==> src/rtl/v68k_bus_pkg.sv <==
// Shared encodings for the 68000-style bus master: sizes, status codes, strobe levels, FSM states.
package v68k_bus_pkg;

  localparam logic [1:0] SZ_BYTE = 2'b00;
  localparam logic [1:0] SZ_WORD = 2'b01;
  localparam logic [1:0] SZ_LONG = 2'b10;

  localparam logic [1:0] ST_OK      = 2'b00;
  localparam logic [1:0] ST_BERR    = 2'b01;
  localparam logic [1:0] ST_ADDRERR = 2'b10;

  localparam logic DS_ON     = 1'b0;
  localparam logic DS_OFF    = 1'b1;
  localparam logic AS_STROBE = 1'b0;
  localparam logic AS_OFF    = 1'b1;
  localparam logic RW_READ   = 1'b1;
  localparam logic RW_WRITE  = 1'b0;

  typedef enum logic [1:0] {
    StIdle    = 2'b00,
    StBus     = 2'b01,
    StRecover = 2'b10
  } bus_state_e;

  // Returns {UDS, LDS}: even byte lives on the upper lane.
  function automatic logic [1:0] ds_sel(input logic [1:0] size, input logic a0);
    if (size != SZ_BYTE) return {DS_ON, DS_ON};
    return a0 ? {DS_OFF, DS_ON} : {DS_ON, DS_OFF};
  endfunction

endpackage

==> src/rtl/v68k_bus_timer.sv <==
// Loadable down-counter used for wait states and the optional bus timeout.
module v68k_bus_timer #(
  parameter int unsigned W = 4
) (
  input  logic         clk_i,
  input  logic         rst_i,
  input  logic         load_i,
  input  logic [W-1:0] load_val_i,
  input  logic         dec_i,
  output logic         expired_o
);

  logic [W-1:0] cnt_q, cnt_d;

  always_comb begin
    cnt_d = cnt_q;
    if (load_i) begin
      cnt_d = load_val_i;
    end else if (dec_i && (cnt_q != '0)) begin
      cnt_d = cnt_q - 1'b1;
    end
  end

  always_ff @(posedge clk_i) begin
    if (rst_i) cnt_q <= '0;
    else       cnt_q <= cnt_d;
  end

  assign expired_o = (cnt_q == '0);

endmodule

==> src/rtl/v68k_bus_ctrl.sv <==
// 68000-style bus master: one byte/word/long request as one or two 16-bit AS/UDS/LDS cycles.
// Define V68K_BUS_TIMEOUT_EN to turn a missing DTACK into a synthetic bus error after TIMEOUT cycles.
module v68k_bus_ctrl
  import v68k_bus_pkg::*;
#(
  parameter int unsigned ADDR_W      = 24,
  parameter int unsigned WAIT_STATES = 0,
  parameter int unsigned TIMEOUT     = 64
) (
  input  logic              CLK,
  input  logic              RESET,
  input  logic              req_valid,
  output logic              req_ready,
  input  logic              req_rw,
  input  logic [1:0]        req_size,
  input  logic [ADDR_W-1:0] req_addr,
  input  logic [31:0]       req_wdata,
  input  logic [2:0]        req_fc,
  output logic              done,
  output logic [1:0]        status,
  output logic [31:0]       rdata,
  output logic [ADDR_W-2:0] A,
  output logic              AS,
  output logic              UDS,
  output logic              LDS,
  output logic              RW,
  output logic [2:0]        FC,
  output logic [15:0]       d_out,
  output logic              d_oe,
  input  logic [15:0]       D_in,
  input  logic              DTACK,
  input  logic              BERR
);

  // One counter width covers both the 0..15 wait states and the timeout range.
  localparam int unsigned TimerW = (TIMEOUT > 15) ? $clog2(TIMEOUT + 1) : 4;

  bus_state_e        state_q, state_d;
  logic [ADDR_W-2:0] a_q, a_d;
  logic              as_q, as_d, uds_q, uds_d, lds_q, lds_d;
  logic              rw_q, rw_d;
  logic [2:0]        fc_q, fc_d;
  logic [15:0]       dout_q, dout_d;
  logic [15:0]       wlo_q, wlo_d;
  logic              long_q, long_d, second_q, second_d;
  logic              byte_q, byte_d, odd_q, odd_d;
  logic              done_q, done_d;
  logic [1:0]        status_q, status_d;
  logic [31:0]       rdata_q, rdata_d;

  logic timer_load, wait_dec, wait_exp, timeout_hit, bus_err;
  logic is_byte, is_long;

  assign is_byte = (req_size == SZ_BYTE);
  assign is_long = (req_size == SZ_LONG);

  v68k_bus_timer #(.W(TimerW)) u_wait (
    .clk_i     (CLK),
    .rst_i     (RESET),
    .load_i    (timer_load),
    .load_val_i(TimerW'(WAIT_STATES)),
    .dec_i     (wait_dec),
    .expired_o (wait_exp)
  );

`ifdef V68K_BUS_TIMEOUT_EN
  logic to_exp;

  v68k_bus_timer #(.W(TimerW)) u_timeout (
    .clk_i     (CLK),
    .rst_i     (RESET),
    .load_i    (timer_load),
    .load_val_i(TimerW'(TIMEOUT - 1)),
    .dec_i     ((state_q == StBus) && wait_exp && !DTACK && !BERR),
    .expired_o (to_exp)
  );

  assign timeout_hit = to_exp;
`else
  assign timeout_hit = 1'b0;
`endif

  // BERR wins over DTACK; a timeout only counts when neither arrived.
  assign bus_err = BERR || (!DTACK && timeout_hit);

  always_comb begin
    state_d    = state_q;
    a_d        = a_q;
    as_d       = as_q;
    uds_d      = uds_q;
    lds_d      = lds_q;
    rw_d       = rw_q;
    fc_d       = fc_q;
    dout_d     = dout_q;
    wlo_d      = wlo_q;
    long_d     = long_q;
    second_d   = second_q;
    byte_d     = byte_q;
    odd_d      = odd_q;
    done_d     = 1'b0;
    status_d   = status_q;
    rdata_d    = rdata_q;
    timer_load = 1'b0;
    wait_dec   = 1'b0;

    unique case (state_q)
      StIdle: begin
        if (req_valid) begin
          if (!is_byte && req_addr[0]) begin
            done_d   = 1'b1;
            status_d = ST_ADDRERR;
          end else begin
            a_d            = req_addr[ADDR_W-1:1];
            rw_d           = req_rw;
            fc_d           = req_fc;
            as_d           = AS_STROBE;
            {uds_d, lds_d} = ds_sel(req_size, req_addr[0]);
            if (is_byte)      dout_d = {2{req_wdata[7:0]}};
            else if (is_long) dout_d = req_wdata[31:16];
            else              dout_d = req_wdata[15:0];
            wlo_d      = req_wdata[15:0];
            long_d     = is_long;
            second_d   = 1'b0;
            byte_d     = is_byte;
            odd_d      = req_addr[0];
            status_d   = ST_OK;
            timer_load = 1'b1;
            state_d    = StBus;
          end
        end
      end
      StBus: begin
        if (!wait_exp) begin
          wait_dec = 1'b1;
        end else if (bus_err) begin
          {as_d, uds_d, lds_d} = {AS_OFF, DS_OFF, DS_OFF};
          status_d = ST_BERR;
          long_d   = 1'b0;
          state_d  = StRecover;
        end else if (DTACK) begin
          {as_d, uds_d, lds_d} = {AS_OFF, DS_OFF, DS_OFF};
          if (byte_q)        rdata_d = {24'h0, odd_q ? D_in[7:0] : D_in[15:8]};
          else if (!long_q)  rdata_d = {16'h0, D_in};
          else if (!second_q) rdata_d = {D_in, 16'h0};
          else               rdata_d = {rdata_q[31:16], D_in};
          state_d = StRecover;
        end
      end
      StRecover: begin
        if (long_q && !second_q) begin
          a_d        = a_q + 1'b1;
          dout_d     = wlo_q;
          second_d   = 1'b1;
          {as_d, uds_d, lds_d} = {AS_STROBE, DS_ON, DS_ON};
          timer_load = 1'b1;
          state_d    = StBus;
        end else begin
          done_d  = 1'b1;
          state_d = StIdle;
        end
      end
      default: state_d = StIdle;
    endcase
  end

  always_ff @(posedge CLK) begin
    if (RESET) begin
      state_q  <= StIdle;
      a_q      <= '0;
      as_q     <= AS_OFF;
      uds_q    <= DS_OFF;
      lds_q    <= DS_OFF;
      rw_q     <= RW_READ;
      fc_q     <= '0;
      dout_q   <= '0;
      wlo_q    <= '0;
      long_q   <= 1'b0;
      second_q <= 1'b0;
      byte_q   <= 1'b0;
      odd_q    <= 1'b0;
      done_q   <= 1'b0;
      status_q <= ST_OK;
      rdata_q  <= '0;
    end else begin
      state_q  <= state_d;
      a_q      <= a_d;
      as_q     <= as_d;
      uds_q    <= uds_d;
      lds_q    <= lds_d;
      rw_q     <= rw_d;
      fc_q     <= fc_d;
      dout_q   <= dout_d;
      wlo_q    <= wlo_d;
      long_q   <= long_d;
      second_q <= second_d;
      byte_q   <= byte_d;
      odd_q    <= odd_d;
      done_q   <= done_d;
      status_q <= status_d;
      rdata_q  <= rdata_d;
    end
  end

  assign req_ready = (state_q == StIdle);
  assign done      = done_q;
  assign status    = status_q;
  assign rdata     = rdata_q;
  assign A         = a_q;
  assign AS        = as_q;
  assign UDS       = uds_q;
  assign LDS       = lds_q;
  assign RW        = rw_q;
  assign FC        = fc_q;
  assign d_out     = dout_q;
  assign d_oe      = (state_q == StBus) && (rw_q == RW_WRITE);

endmodule
==> config.mk <==
export PLATFORM = asap7
export DESIGN_NAME = v68k_bus_ctrl
export DESIGN_NICKNAME = d
export VERILOG_FILES = /design/src/rtl/v68k_bus_pkg.sv /design/src/rtl/v68k_bus_timer.sv /design/src/rtl/v68k_bus_ctrl.sv
export SDC_FILE = /design/constraint.sdc
export NUM_CORES = 1
export LEC_CHECK = 0
export BUFFER_PORTS_ARGS = -buffer_cell BUFx3_ASAP7_75t_R
export CAP_MARGIN = 15
export CORE_MARGIN = 1
export CORE_UTILIZATION = 50
export CORNER = TC
export DETAILED_ROUTE_END_ITERATION = 16
export PLACE_DENSITY = 0.85
export SLEW_MARGIN = 25
export SYNTH_ARGS = -nofsm -noshare
export SYNTH_HDL_FRONTEND = slang
export SYNTH_SLANG_ARGS = --single-unit
==> constraint.sdc <==
# times in ps, capacitances in fF
create_clock -name CLK -period 280 [get_ports CLK]
set_input_delay 56 -clock CLK [delete_from_list [all_inputs] [get_ports CLK]]
set_output_delay 56 -clock CLK [all_outputs]
set_load 2 [all_outputs]
; ---- Word level (Yosys, flattened, before mapping)
; Cells that the tools add are included.
[word_totals]
wordCells = 119
regBits = 110
[op_classes]
n_eq_ne = 10
add_sub_neg = 2
bitwise_logic = 3
n_mux = 63
n_reduce_logical = 23
[ops]
columns = operator, n
row1 = 32-bit two-way mux, 3
row2 = 16-bit two-way mux, 5
row3 = 23-bit two-way mux, 3
row4 = 23-bit case mux with 2 select lines, 1
row5 = 16-bit case mux with 2 select lines, 1
row6 = 1-bit two-way mux, 28
row7 = 2-bit two-way mux, 12
row8 = "23-bit by 1-bit adder with 23-bit output, second input constant", 1
row9 = 4-bit AND reduction, 4
row10 = "2-bit inequality test, second input constant", 5
row11 = 5-bit AND reduction, 2
row12 = 1-bit case mux with 3 select lines, 3
row13 = 8-bit two-way mux, 1
row14 = 1-bit case mux with 2 select lines, 4
row15 = 7-bit logical NOT, 1
row16 = 7-bit nonzero test, 1
row17 = "7-bit by 1-bit subtractor with 7-bit output, second input constant", 1
row18 = 2-bit case mux with 3 select lines, 1
row19 = 6-bit AND reduction, 1
row20 = 2-bit nonzero test, 3
row21 = "2-bit equality test, second input constant", 2
row22 = 1-bit logical AND, 4
row23 = 2-bit logical NOT, 2
row24 = 2-bit case mux with 2 select lines, 1
row25 = other kinds (8), 11

; ---- Longest topological paths before layout
[depth]
depth_word = 10
mapped_depth = 8
ltp_nobuf = 6

; ---- By module
; Synthesis repeated with hierarchy kept, for this count alone.
[unflattened]
cells_unflattened = 774
area_unflattened_um2 = 91.008
[by_module_without_submodules]
columns = module, area_each_um2, cells_each, n_inst
row1 = v68k_bus_ctrl, 84.812, 722, 1
row2 = v68k_bus_timer, 6.196, 52, 1

; ---- Worst setup path after synthesis
; No wires, ideal clock.
[synth_path]
path_type = register to register
start = register u_wait.cnt_q[0]
end = register rdata_q[19], in the netlist rdata[19]
t_arrival_ps = 290.5
synth_period_minus_slack_ps = 308.4
path_stages_with_launch = 8
slack_ps = -28.4
required_ps = 262.0
path_buffers = 2
cell_sequence = DFFHQNx1 AND4x1 BUFx2 AND4x1 AND4x1 BUFx2 AND3x1 OA21x2
[synth_via]
elab_chain_len = 2
[synth_rtl]
columns = item, line_no
row1 = start: declaration, v68k_bus_timer.sv:13  ; logic [W-1:0] cnt_q, cnt_d;
row2 = start signal: assignment, v68k_bus_timer.sv:26  ; else cnt_q <= cnt_d;
row3 = 7-bit logical NOT, v68k_bus_timer.sv:29  ; assign expired_o = (cnt_q == '0);
row4 = 5-bit AND reduction (no line), -
row5 = end signal: assignment, v68k_bus_ctrl.sv:200  ; rdata_q <= rdata_d;
row6 = end: declaration, v68k_bus_ctrl.sv:49  ; logic [31:0] rdata_q, rdata_d;
; Every way passes these cells.
; A chain may end at the register's enable or synchronous reset.

; ---- Worst setup path after layout
[layout_path]
start = register a_q[4], in the netlist A[4]
end = register a_q[16], in the netlist A[16]
[layout_via]
elab_chain_len = 3
[layout_rtl]
columns = item, line_no
row1 = start: declaration, v68k_bus_ctrl.sv:39  ; logic [ADDR_W-2:0] a_q, a_d;
row2 = start signal: assignment, v68k_bus_ctrl.sv:169  ; a_q <= '0;
row3 = start signal: assignment, v68k_bus_ctrl.sv:186  ; a_q <= a_d;
row4 = 23-bit by 1-bit adder with 23-bit output, v68k_bus_ctrl.sv:151  ; a_d = a_q + 1'b1;
row5 = 23-bit two-way mux, v68k_bus_ctrl.sv:150  ; if (long_q && !second_q) begin
row6 = 23-bit case mux with 2 select lines, v68k_bus_ctrl.sv:106  ; unique case (state_q)
; Every way passes these cells. The select of a mux whose other input is x is not followed.

==> results.sh <==
export IMPL_ys_seq_elements=110
export IMPL_endpoint_kind="register"
export IMPL_crit_buf_inv=2
export IMPL_p_int_mw=0.797
export IMPL_min_period_over_period=1.01
export IMPL_place_gp_congestion=0.604
export IMPL_dieHeight_um=15.1
export IMPL_grt_pass1_wl_mm=3.22
export IMPL_crit_family="simple AND/OR/NAND/NOR gates"
export IMPL_timing_fmax_ghz=3.53
export IMPL_grt_overflow_total=0
export IMPL_clk_pin_slew_worst_paths_ps=34
export IMPL_ios=166
export IMPL_hp_class="in -> reg"
export IMPL_first_pass_iters=5
export IMPL_cp_cell_sequence="OR5x1 -> BUFx3 -> OR5x1 -> NOR2x1 -> BUFx3 -> OAI21x1 -> AO32x1"
export IMPL_h_tree_depth=3
export IMPL_nets=1012
export IMPL_ys_types=32
export IMPL_initial_core_util=0.510
export IMPL_synth_nets=804
export IMPL_hold_viol_final=0
export IMPL_start_kind="register"
export IMPL_holdWs_ps=3.32
export IMPL_rows=48
export IMPL_yosys_area_top_type="DFFHQNx1"
export IMPL_area_growth_pct=27.6
export IMPL_power_density_nw_per_um2=10200
export IMPL_drive_gt1_frac=0.435
export IMPL_ys_warn_count=1
export IMPL_path_class="reg -> reg"
export IMPL_cp_slowest_stage_delay_ps=59
export IMPL_wire_per_inst_um=2.05
export IMPL_grtUsageTotal=0.107
export IMPL_p_switching_mw=0.327
export IMPL_worstSkewPairLatency_ps=70
export IMPL_netlist_area_leader_share=0.371
export IMPL_drv_cap=0
export IMPL_post_route_util=0.651
export IMPL_synth_main_ff_cell="DFFHQNx1"
export IMPL_pwr_share_comb=0.272
export IMPL_numPortBuffers=165
export IMPL_postRouteWirelength_mm=2.12
export IMPL_syn_area_per_cell_um2=0.120
export IMPL_synth_area_um2=86.4
export IMPL_coreArea_um2=169
export IMPL_seqPwrFrac=0.472
export IMPL_status="complete, but fails checks"
export IMPL_setup_ws_ps=-3.13
export IMPL_synthArstFlopShare=0
export IMPL_p_leak_nw=113
export IMPL_swShare=0.291
export IMPL_crit_fanout=5
export IMPL_cts_tree="built"
export IMPL_viasPerCell=7.30
export IMPL_peakVddDrop_uv=3690
export IMPL_clock_root_buffer="BUFx4"
export IMPL_r2r_slack_ps=-3
export IMPL_first_global_vias=6770
export IMPL_period_needed_ps=283
export IMPL_cts_made_buffers=9
export IMPL_drc=0
export IMPL_ant_nets=0
export IMPL_slew_violations=0
export IMPL_drt_iter0_drc=230
export IMPL_die_w_um=15.1
export IMPL_postSynthCellCount=721
export IMPL_synth_area_leaders="DFFHQNx1, OA211x2, NAND2x1"
export IMPL_dieArea_um2=229
export IMPL_violations="setup timing"
export IMPL_ys_seq_area_frac=0.371
export IMPL_n_antenna_cell=0
export IMPL_tightest_slew_ps=111
export IMPL_cp_required_ps=346
export IMPL_grt_max_degree=38
export IMPL_cts_buffer_depth=2
export IMPL_setup_viol=2
export IMPL_critPathSlowestCell="DFFHQNx1"
export IMPL_dp_hpwl_mm=1.61
export IMPL_crit_arrival_ps=349
export IMPL_rsz0062_at_grt="yes"
export IMPL_fin_skew_ps=6.26
export IMPL_vias=7522
export IMPL_maxSlewHeadroom=0.655
export IMPL_pwr_share_clk=0.257
export IMPL_cts_sinks=110
export IMPL_cts_hold_buf=0
[cell usage after synthesis (18+ instances only)]
library cell,number
NAND2x1,60
AND2x2,28
DFFHQNx1,110
INVx1,117
BUFx2,44
OA211x2,47
NOR2x1,24
AO221x1,18
AND3x1,49
AND4x1,18
OR3x1,21
AO21x1,56
OA21x2,44
[path summary, 6_finish.rpt]
check | end | cells after the start | startpoint
worst max-delay path | A[16]$_SDFFE_PP0P_ | 7 | A[4]$_SDFFE_PP0P_
worst min-delay path | A[9]$_SDFFE_PP0P_ | 2 | req_addr[10]
worst max register to register | A[16]$_SDFFE_PP0P_ | 7 | A[4]$_SDFFE_PP0P_
worst min register to register | d_out[12]$_SDFFE_PP0P_ | 1 | d_out[12]$_SDFFE_PP0P_
[per-layer routing]
metal	global-route usage	routed length, um	up-vias
M1	-	-	2913
M4	0.0440	286	106
M7	0	0	-
M2	0.241	747	3900
M6	0	0	0
M3	0.208	997	603
M5	0.0320	84	0
[flip-flops by register name (all words and copies together) (netlist names)]
register      flops
A                23
AS                1
FC                3
LDS               1
RW                1
UDS               1
byte_q            1
d_out            16
done              1
long_q            1
odd_q             1
rdata            32
second_q          1
state_q           2
status            2
u_wait.cnt_q      7
wlo_q            16
[per-stage QoR]
stage	area (um2)	instances	total power, mW	TNS [ps]	setup slack, ps
floorplan	86.8	721	0.741	-135	-26.2
global placement	107	1001	0.843	0	5.17
detailed placement	107	1001	0.845	0	0.442
CTS	109	1021	1.12	-5.08	-3.66
global route	110	1030	1.15	-18.6	-5.33
finish	110	1030	1.12	-3.34	-3.13
[cells by family after synthesis]
kind of cell              Yosys count  synth area share
AOI/OAI and AO/OA                 213             0.278
DFF                               110             0.371
xor gates and xnor gates            5           0.00928
and+or+nand+nor                   228             0.241
buffers and inverters             165             0.101
[worst reg2reg max path: stages, from the launching register on]
cell,delay [ps]
DFFHQNx1,59
OR5x1,56
BUFx3,27
OR5x1,52
NOR2x1,24
BUFx3,23
OAI21x1,8
AO32x1,32
[power groups by stage]
stage	registers [mW]	logic, mW	clock network [mW]
finish	0.530	0.306	0.289
global route	0.532	0.318	0.300
CTS	0.530	0.298	0.288
detailed placement	0.551	0.293	0
global placement	0.551	0.292	0
floorplan	0.550	0.192	0
[layout make-up]
cell class                 count  area [um2]
inverter                     117        5.19
clock buffer                  14        1.87
fill                         845        59.1
multi-input combinational    447        46.0
clock inverter                 2       0.219
tap                           96        2.80
timing repair buffer         244        22.1
sequential                   110        32.1
[cell usage in the layout, fill, tap and decap left out, types with 18 or more instances in the layout]
cell and instances:
BUFx3 231, INVx1 113, DFFHQNx1 109, NAND2x1 58, AO21x1 56, OA211x2 47, AND3x1 46, OA21x2 45
AND2x2 28, NOR2x1 24, OR3x1 20, AO221x1 18
[what timing repair did]
item,in CTS,in global routing
gates resized for setup,3,14
endpoints found under the setup margin,4,34
gates cloned,0,3
pin swaps,3,6
setup buffers,4,6
Power figures use the tool's default switching activity.
